===== config.mk =====
export PLATFORM = ihp-sg13g2
export DESIGN_NAME = scan_reg_bank
export DESIGN_NICKNAME = d
export VERILOG_FILES = /design/src/rtl/scan_reg_bank.sv
export SDC_FILE = /design/constraint.sdc
export NUM_CORES = 1
export LEC_CHECK = 0
export ABC_AREA = 0
export BUFFER_PORTS_ARGS = -buffer_cell sg13g2_buf_2
export CORE_AREA = 18 18 81 84
export CTS_BUF_LIST = sg13g2_buf_8
export DETAILED_ROUTE_END_ITERATION = 10
export DIE_AREA = 0 0 99 102
export RECOVER_POWER = 50
export SETUP_SLACK_MARGIN = 0.3
export SYNTH_ARGS = -nofsm -noshare
export SYNTH_HDL_FRONTEND = slang
export SYNTH_SLANG_ARGS = --single-unit
export TNS_END_PERCENT = 1

===== constraint.sdc =====
create_clock -name CLK -period 0.8 [get_ports CLK]
set_input_delay 0.04 -clock CLK [delete_from_list [all_inputs] [get_ports CLK]]
set_output_delay 0.04 -clock CLK [all_outputs]
set_load 0.01 [all_outputs]

===== src/rtl/scan_reg_bank.sv =====
// scan_reg_bank
//   Multi-bit scan register bank: asynchronous active-high reset to a
//   per-bit value, functional parallel load, and CHAINS independent scan
//   chains of length L = WIDTH/CHAINS that shift toward the LSB.
//
// Parameters
//   WIDTH      total register bits (>= 1)
//   CHAINS     number of scan chains (must divide WIDTH)
//   RESET_VAL  value loaded into Q while RST is high
//
// Ports
//   CLK         rising-edge clock
//   RST         asynchronous reset, active-high
//   D           functional parallel data
//   EN          functional load enable
//   SE          scan enable, overrides EN
//   SI          serial scan input, one bit per chain
//   Q           register state
//   QN          combinational inverse of Q
//   SO          serial scan output, one bit per chain (Q[c*L])
//   SHIFT_DONE  one-cycle registered pulse after L consecutive shift edges
//
// Build option
//   SCAN_REG_BANK_LOCKUP_EN  when defined, SO passes through a negedge
//                            lockup stage so it changes half a cycle after Q.
module scan_reg_bank #(
    parameter int unsigned      WIDTH     = 8,
    parameter int unsigned      CHAINS    = 1,
    parameter logic [WIDTH-1:0] RESET_VAL = '0
) (
    input  logic              CLK,
    input  logic              RST,
    input  logic [WIDTH-1:0]  D,
    input  logic              EN,
    input  logic              SE,
    input  logic [CHAINS-1:0] SI,
    output logic [WIDTH-1:0]  Q,
    output logic [WIDTH-1:0]  QN,
    output logic [CHAINS-1:0] SO,
    output logic              SHIFT_DONE
);

    localparam int unsigned L     = WIDTH / CHAINS;
    localparam int unsigned CNT_W = $clog2(L + 1);

    generate
        if (WIDTH < 1 || CHAINS < 1 || (WIDTH % CHAINS) != 0) begin : g_bad_cfg
            $error("scan_reg_bank: WIDTH must be >= 1 and a multiple of CHAINS");
        end
    endgenerate

    logic [WIDTH-1:0]  q_q, q_d;
    logic [WIDTH-1:0]  shift_val;
    logic [CNT_W-1:0]  cnt_q, cnt_d;
    logic              done_q, done_d;
    logic [CHAINS-1:0] so_base;

    // Per-chain shift toward the LSB; SI[c] enters the chain's top bit.
    always_comb begin
        shift_val = q_q;
        for (int unsigned c = 0; c < CHAINS; c++) begin
            for (int unsigned i = 0; i + 1 < L; i++) begin
                shift_val[c*L + i] = q_q[c*L + i + 1];
            end
            shift_val[c*L + L - 1] = SI[c];
        end
    end

    // Ternary selection lets an X on SE/EN propagate into the affected bits.
    always_comb begin
        q_d    = SE ? shift_val : (EN ? D : q_q);
        cnt_d  = '0;
        done_d = 1'b0;
        if (SE) begin
            // Counter wraps instead of holding L; the wrap edge raises the pulse.
            if (cnt_q == CNT_W'(L - 1)) begin
                cnt_d  = '0;
                done_d = 1'b1;
            end else begin
                cnt_d = cnt_q + CNT_W'(1);
            end
        end
    end

    always_ff @(posedge CLK or posedge RST) begin
        if (RST) begin
            q_q    <= RESET_VAL;
            cnt_q  <= '0;
            done_q <= 1'b0;
        end else begin
            q_q    <= q_d;
            cnt_q  <= cnt_d;
            done_q <= done_d;
        end
    end

    always_comb begin
        so_base = '0;
        for (int unsigned c = 0; c < CHAINS; c++) begin
            so_base[c] = q_q[c*L];
        end
    end

`ifdef SCAN_REG_BANK_LOCKUP_EN
    function automatic logic [CHAINS-1:0] so_reset_val();
        logic [CHAINS-1:0] v;
        v = '0;
        for (int unsigned c = 0; c < CHAINS; c++) begin
            v[c] = RESET_VAL[c*L];
        end
        return v;
    endfunction

    localparam logic [CHAINS-1:0] SO_RST = so_reset_val();

    logic [CHAINS-1:0] so_q;

    // Falling-edge capture gives half a cycle of hold margin to the next chain.
    always_ff @(negedge CLK or posedge RST) begin
        if (RST) begin
            so_q <= SO_RST;
        end else begin
            so_q <= so_base;
        end
    end

    assign SO = so_q;
`else
    assign SO = so_base;
`endif

    assign Q          = q_q;
    assign QN         = ~q_q;
    assign SHIFT_DONE = done_q;

endmodule


Yosys cells after proc, flatten, opt, wreduce, memory -nomap -nowiden. Index checks and enable logic that the tools add are counted.

Latch bits: 0. Memories kept: 0. RAM bits: 0. Logic and storage cells: 13. Memory bits (read-only): 0. Output and inout port bits: 18. Flip-flop bits (word level): 13.

Magnitude comparators: 0. Multiply operators: 0. Reduce and logical (&&, ||, !) cells: 1. Div/mod/pow operators: 0. Equal/unequal tests: 1. Shift-type cells: 0. Mux-type cells: 6. Bitwise gates (word level): 1. $add $sub $neg: 1.

Operators with widths (count): $mux W8 (2); $mux W4 (2); $not A8 Y8 (1); $add A4 B1 Y4 const B (1); $eq A4 B3 Y1 const B (1); $mux W1 (2); $reduce_bool A2 Y1 (1).

Depth between registers and ports, before layout. Gate-level depths: netlist of run 1.

Word-level depth: 3. Depth in mapped cells: 4. Gate-level depth less buffers: 3.

Worst setup path after synthesis of run 1. OpenSTA, ideal clock, no wires.

Path type: reg-to-reg. Start: reg, netlist name Q[7]. End: reg q_q[7], in the netlist Q[7]. Setup time: 0.127 ns. Required time: 0.673 ns. Stages on the path, launching flop included: 4. Arrival time: 0.399 ns. Setup slack: 0.274 ns. Buffers on the path: 0. Path through: dfrbpq_1 -> nor2b_1 -> a21oi_1 -> o21ai_1.

RTL lines: end signal, assigned (line 91) `q_q <= q_d;`; end, declared (line 52) `logic [WIDTH-1:0] q_q, q_d;`.

Final worst setup path of run 1.
Start: reg cnt_q[0]. End: reg cnt_q[3].

Word-level cells in the longest chain between the ends: 3. Elaborated cells on any way between the ends: 4. Classes of those cells: add/sub: 1; eq/ne: 1; mux: 2.

RTL lines: start, declared (line 54) `logic [CNT_W-1:0] cnt_q, cnt_d;`; start signal, assigned (line 92) `cnt_q <= cnt_d;`; $add A4 B1 Y4 / $eq A4 B3 Y1 (equally long branches) (line 80, 76); $mux W4 * (line 76) `if (cnt_q == CNT_W'(L - 1)) begin`; $mux W4 * (line 74) `if (SE) begin`; via cnt_d[3] (line 54).

The timed path passes the listed nets; every way through them passes the cells marked *. A chain may end at the register's enable or synchronous reset.

==> flow_summary.yaml, run 1 <==
run_status:
  outcome: "finished, final reports clean"
worst_setup_path:
  worst_ep_arrival_time_ns: 0.58
  r2r_setup_slack_ns: 0.24
  cp-end-kind: "register"
  cp-startpoint: "cnt_q[0]"
  cp.required_ns: 0.81
  cp-start-kind: "register"
  r2r_start: "cnt_q[0]"
  critPathKind: "register to register"
  r2r_end: "cnt_q[3]"
  worst-path-max-fanout: 4
  rr_worst_depth: 2
synth:
  yosys_register_bits: 13
  syn_area_per_cell_um2: 18.7
  syn-instance-count: 60
  synthesis.nets: 73
  ys_seq_area_frac: 0.569
  yosysWarnings: 1
  synthesis.area_um2: 1120
  synth_cell_types: 17
timing:
  finalWorstSetupSlack_ns: 0.239
  slew_headroom: 0.910
  setup_viol: 0
  fin_setup_tns_ns: 0
  min_period_ns: 0.561
  final.setup_skew_ns: 0.00126
  hold_viol_final: 0
  drv_fanout: 0
  maxSlewViolCount: 0
  rsz0062_at_grt: "true"
  worst_pin_slew_ns: 0.226
  final.period_utilization: 0.701
  fmax_ghz: 1.78
run:
  max-cap-violations: 0
grt:
  grt_max_degree: 9
  grt_pass1_wl_um: 3550
  overflow: 0
  grt_pass1_vias: 508
  antenna_found_initial: 0
  grt_usage: 0.0337
finish:
  final_area_um2: 1430
  drive_above_1_share: 0.305
  final_nets: 109
  area_delta_synth_final_pct: 27.6
  mostFrequentLayoutCell: "buf_2"
  antenna_cells: 0
  final_cell_mix: "buf_2 (20), buf_1 (14), inv_1 (10)"
  fin_cells: 95
placed_design:
  gp_congestion: 0.489
  placed_area_um2: 1360
  portBuffers: 30
  dpl.cell_count: 91
  place_ws_ns: 0.188
  dpl.hpwl_um: 1840
drt:
  wl_per_cell_um: 23.1
  wirelength_um: 2190
  drcViolationCount: 0
  dr_wl_metal3_um: 956
  wl_metal2_um: 1240
  vias: 475
  metal4WireLength_um: 0
  via_per_inst: 5.00
  drt_iter0_markers: 14
  ant_nets: 0
  drt-pass1-iter-count: 3
hold_path:
  hp-class: "input pin to register"
  holdPathEnd: "Q[7]"
  hp-start: "SI"
  min_path_cells: 3
clock_tree:
  clkTransAtPathRegs_ns: 0.03
  root_buffer: "buf_8"
  htreeDepth: 1
  cts_sinks: 13
  cts_tree: "built"
  cts_setup_buffers: 0
  clk_latency_ns: 0.13
  holdBufCountCts: 0
  clockBufferDepth: 2
  numCtsBuffers: 3
floorplanning:
  die_h_um: 102
  row_count: 17
  n_tap_cell: 0
  ios: 31
  die-area_um2: 10100
  coreArea_um2: 4010
  start_util: 0.279
  die_w_um: 99
power:
  power_density_nw_per_um2: 1140
  pwr-share-seq: 0.604
  p_sw_uw: 287
  p_int_uw: 1340
  pwr-share-clk: 0.267
  comb_power_share: 0.129
  peakVddDrop_mv: 5.12
  p_leak_uw: 0.166
  switching_share: 0.177
power groups by stage:
| stage | Combinational (uW) | Sequential, uW | Clock [uW] |
|---|---|---|---|
| 6_report | 210 | 980 | 433 |
| 5_1_grt | 235 | 985 | 478 |
| 4_1_cts | 227 | 982 | 445 |
| 3_5_place_dp | 225 | 984 | 0 |
| 3_3_place_gp | 222 | 982 | 0 |
| 2_1_floorplan | 112 | 989 | 0 |
final cells by class:
type,count,area (um2)
inverters,10,56.2
repair buffers,34,283
fillers,274,2580
flip-flops and latches,13,644
clock buffers,3,70.8
multi-input cells,34,368
clock inverters,1,5.44
repair_timing:
action,in CTS,in global routing
resized for setup,4,0
setup endpoints to repair,13,19
pin swaps,0,0
how the worst max path moves through the flow:
stage / cells after the start / endpoint / slack (ns)
after floorplan: 3 / cnt_q[2] / 0.28
after global placement: 5 / Q[2] / 0.21
after detailed placement: 5 / Q[2] / 0.19
after CTS: 3 / Q[7] / 0.26
after global routing: 2 / SHIFT_DONE / 0.18
final: 2 / cnt_q[3] / 0.24
cells in the mapped netlist:
cell	number	area [um2]
nor2_1	3	21.8
nor3_1	1	9.07
o21ai_1	8	72.6
buf_1	1	7.26
nand2_1	9	65.3
nand3_1	1	9.07
xnor2_1	1	14.5
and3_1	1	12.7
inv_2	1	7.26
mux2_1	7	127
nor2b_1	1	9.07
xor2_1	1	14.5
a21oi_1	1	9.07
inv_1	9	49.0
buf_2	1	9.07
buf_16	1	45.4
dfrbpq_1	13	637
cell families (layout without fill, tap and decap cells):
group,Yosys count,count (layout),synth area share
simple gates,16,16,0.113
flops,13,13,0.569
buf+inv,13,48,0.105
compound gates,9,9,0.0729
mux,7,7,0.113
xor+xnor,2,2,0.0259
flip-flops by register name, summed over array words and instances, names as in the netlist:
register / count
SHIFT_DONE: 1
cnt_q: 4
Q: 8
worst max-delay path: stages, from the launching register on:
cell and delay, ns:
dfrbpq_1 0.21, nand3_1 0.12, and3_1 0.11
routing by layer:
| metal | vias up | track usage | share of wire |
|---|---|---|---|
| Metal1 | 273 | - | - |
| Metal2 | 202 | 0.0837 | 0.56 |
| Metal3 | 0 | 0.0539 | 0.44 |
| Metal4 | 0 | 0 | 0 |
| Metal5 | - | 0 | 0 |
metrics by stage:
| step | hold slack [ns] | power [uW] | utilization |
|---|---|---|---|
| 2_1_floorplan | 0.121 | 1100 | - |
| 3_3_place_gp | 0.207 | 1200 | 0.340 |
| 3_5_place_dp | 0.215 | 1210 | 0.340 |
| 4_1_cts | 0.0776 | 1650 | 0.362 |
| 5_1_grt | 0.0745 | 1700 | 0.356 |
| 6_report | 0.0802 | 1620 | 0.356 |
Note: power is estimated with default switching activity, not from simulation.
==> run 2: changes to the inputs <==
--- a/config.mk
+++ b/config.mk
@@ -5,7 +5,7 @@
 export SDC_FILE = /design/constraint.sdc
 export NUM_CORES = 1
 export LEC_CHECK = 0
-export ABC_AREA = 0
+export ABC_AREA = 1
 export BUFFER_PORTS_ARGS = -buffer_cell sg13g2_buf_2
 export CORE_AREA = 18 18 81 84
 export CTS_BUF_LIST = sg13g2_buf_8
==> run 2 against run 1 <==
Cell count rose by 20%. Area after synthesis rose by 6.2%. Clock power barely moved. Clock skew barely moved. Sequential share of layout area fell by 2.7 points. First-iteration DRC count did not move. Critical path depth did not move. Synthesized cell count rose by 30%. Combinational power rose by 5%. Design area rose by 6.6%.
==> flow_summary.yaml, run 2 <==
run_status:
  outcome: "finished, final reports clean"
hold_path:
  hp-class: "input pin to register"
  min_path_cells: 3
  hp-start: "SI"
  holdPathEnd: "Q[7]"
worst_setup_path:
  worst-path-max-fanout: 4
  crit_slowest_cell: "dfrbpq_1"
  cp.required_ns: 0.80
  rr_worst_depth: 2
  critPathKind: "register to register"
  r2r_start: "cnt_q[0]"
  critPathBufInv: 0
  cp-end-kind: "register"
  cp.depth: 2
  cp-start-kind: "register"
  r2r_setup_slack_ns: 0.24
  critPathTopFamily: "simple AND/OR/NAND/NOR gates"
  cp_slowest_stage_delay_ns: 0.21
  worst_ep_arrival_time_ns: 0.55
  r2r_end: "SHIFT_DONE"
  crit_chain: "nand3_1 > nor3_1"
drt:
  vias: 560
  dr_wl_metal3_um: 1070
  wirelength_um: 2490
  wl_metal2_um: 1410
  via_per_inst: 4.91
  metal4WireLength_um: 6
  drcViolationCount: 0
  ant_nets: 0
  drt_iter0_markers: 14
  drt-pass1-iter-count: 4
  wl_per_cell_um: 21.9
synth:
  synthTopCellsByArea: "dfrbpq_1 (54%), nand2_1 (15%), nand3b_1 (7.5%)"
  yosysMostFrequentCell: "nand2_1"
  synthesis.area_um2: 1190
  syn-instance-count: 78
  syn_area_per_cell_um2: 15.2
  synth_top_area_share: 0.536
  yosys_register_bits: 13
  ys_seq_area_frac: 0.536
  yosys-top-cells-count: "nand2_1 (25), dfrbpq_1 (13), inv_1 (11)"
  yosysWarnings: 1
  synth_area_leader_cell: "dfrbpq_1"
  synthesis.nets: 91
  synth_ff_type: "dfrbpq_1"
  synth_cell_types: 12
floorplanning:
  start_util: 0.296
  coreArea_um2: 4010
  row_count: 17
  die_h_um: 102
  die_w_um: 99
  ios: 31
  n_tap_cell: 0
  die-area_um2: 10100
finish:
  mostFrequentLayoutCell: "nand2_1"
  drive_above_1_share: 0.333
  final_cell_mix: "nand2_1 (25), buf_2 (21), buf_1 (15)"
  area_delta_synth_final_pct: 28.1
  final_area_um2: 1520
  final_nets: 128
  largest_reg_flops: 8
  fin_cells: 114
  antenna_cells: 0
timing:
  worst_pin_slew_ns: 0.315
  rsz0062_at_grt: "true"
  holdWs_ns: 0.114
  fmax_ghz: 1.80
  slew_headroom: 0.874
  min_period_ns: 0.555
  final.period_utilization: 0.694
  fin_setup_tns_ns: 0
  final.setup_skew_ns: 0.00102
  hold_viol_final: 0
  drv_fanout: 0
  maxSlewViolCount: 0
  setup_viol: 0
grt:
  grt_pass1_wl_um: 3690
  antenna_found_initial: 0
  grt_usage: 0.0351
  grt_max_degree: 9
  overflow: 0
  grt_pass1_vias: 574
placed_design:
  gp_congestion: 0.513
  dpl.cell_count: 108
  dpl.hpwl_um: 1980
  placed_area_um2: 1440
  portBuffers: 30
clock_tree:
  clockBufferDepth: 2
  clkTransAtPathRegs_ns: 0.03
  cts_tree: "built"
  root_buffer: "buf_8"
  clk_latency_ns: 0.13
  numCtsBuffers: 3
  htreeDepth: 1
  cts_sinks: 13
power:
  power_density_nw_per_um2: 1060
  comb_power_share: 0.136
  p_int_uw: 1320
  pwr-share-clk: 0.269
  switching_share: 0.185
  p_sw_uw: 300
  pwr-share-seq: 0.595
  peakVddDrop_mv: 4.95
  p_leak_uw: 0.156
run:
  max-cap-violations: 0
[run 2: worst reg2reg max path: cells and delay by family, from the launching register on]
kind / cells / stage delay [ns]
flops: 1 / 0.21
simple gates: 2 / 0.22
[run 2: metrics by stage]
| stage | utilization | worst slack, ns | power [uW] |
|---|---|---|---|
| after detailed placement | 0.360 | 0.143 | 1200 |
| after global routing | 0.380 | 0.164 | 1690 |
| after CTS | 0.379 | 0.281 | 1640 |
| after global placement | 0.360 | 0.178 | 1190 |
| final | 0.380 | 0.245 | 1620 |
| after floorplan | - | 0.293 | 1080 |
[run 2: cell families after synthesis]
kind of cell           after synthesis  share of synthesized area
AND/OR/NAND/NOR                     50                      0.360
flip-flops                          13                      0.536
buffers and inverters               15                      0.104
[run 2: repair_timing]
item                                    CTS  global route
gates cloned                              0             0
hold buffers                              0             0
endpoints found under the hold margin     0             0
setup buffers                             0             2
endpoints found under the setup margin   11            20
gates resized for setup                   1             7
pin swaps                                 1             2
[run 2: worst max-delay path by stage]
| stage | startpoint | end | slack [ns] |
|---|---|---|---|
| after CTS | cnt_q[0] | SHIFT_DONE | 0.28 |
| final | cnt_q[0] | SHIFT_DONE | 0.24 |
| after detailed placement | SE | Q[5] | 0.14 |
| after floorplan | Q[0] | Q[0] | 0.29 |
| after global placement | SE | Q[4] | 0.18 |
| after global routing | SE | Q[3] | 0.16 |
[run 2: layout make-up]
cell class / instances / area, um2
fill: 290 / 2490
sequential: 13 / 646
multi-input combinational: 50 / 425
timing repair buffer: 36 / 299
inverter: 11 / 76.2
clock buffer: 3 / 70.8
clock inverter: 1 / 5.44
[run 2: power by group through the flow]
stage	combinational [uW]	sequential (uW)	clock, uW
after floorplan	114	969	0
after global placement	231	961	0
final	220	963	436
after global routing	249	968	476
after detailed placement	234	962	0
after CTS	235	955	445
[run 2: routing by layer]
layer / up-vias / part of all wire / track usage
Metal2: 238 / 0.57 / 0.0870
Metal5: - / 0 / 0
Metal4: 0 / 0.0024 / 0
Metal3: 4 / 0.43 / 0.0565
Metal1: 318 / - / -
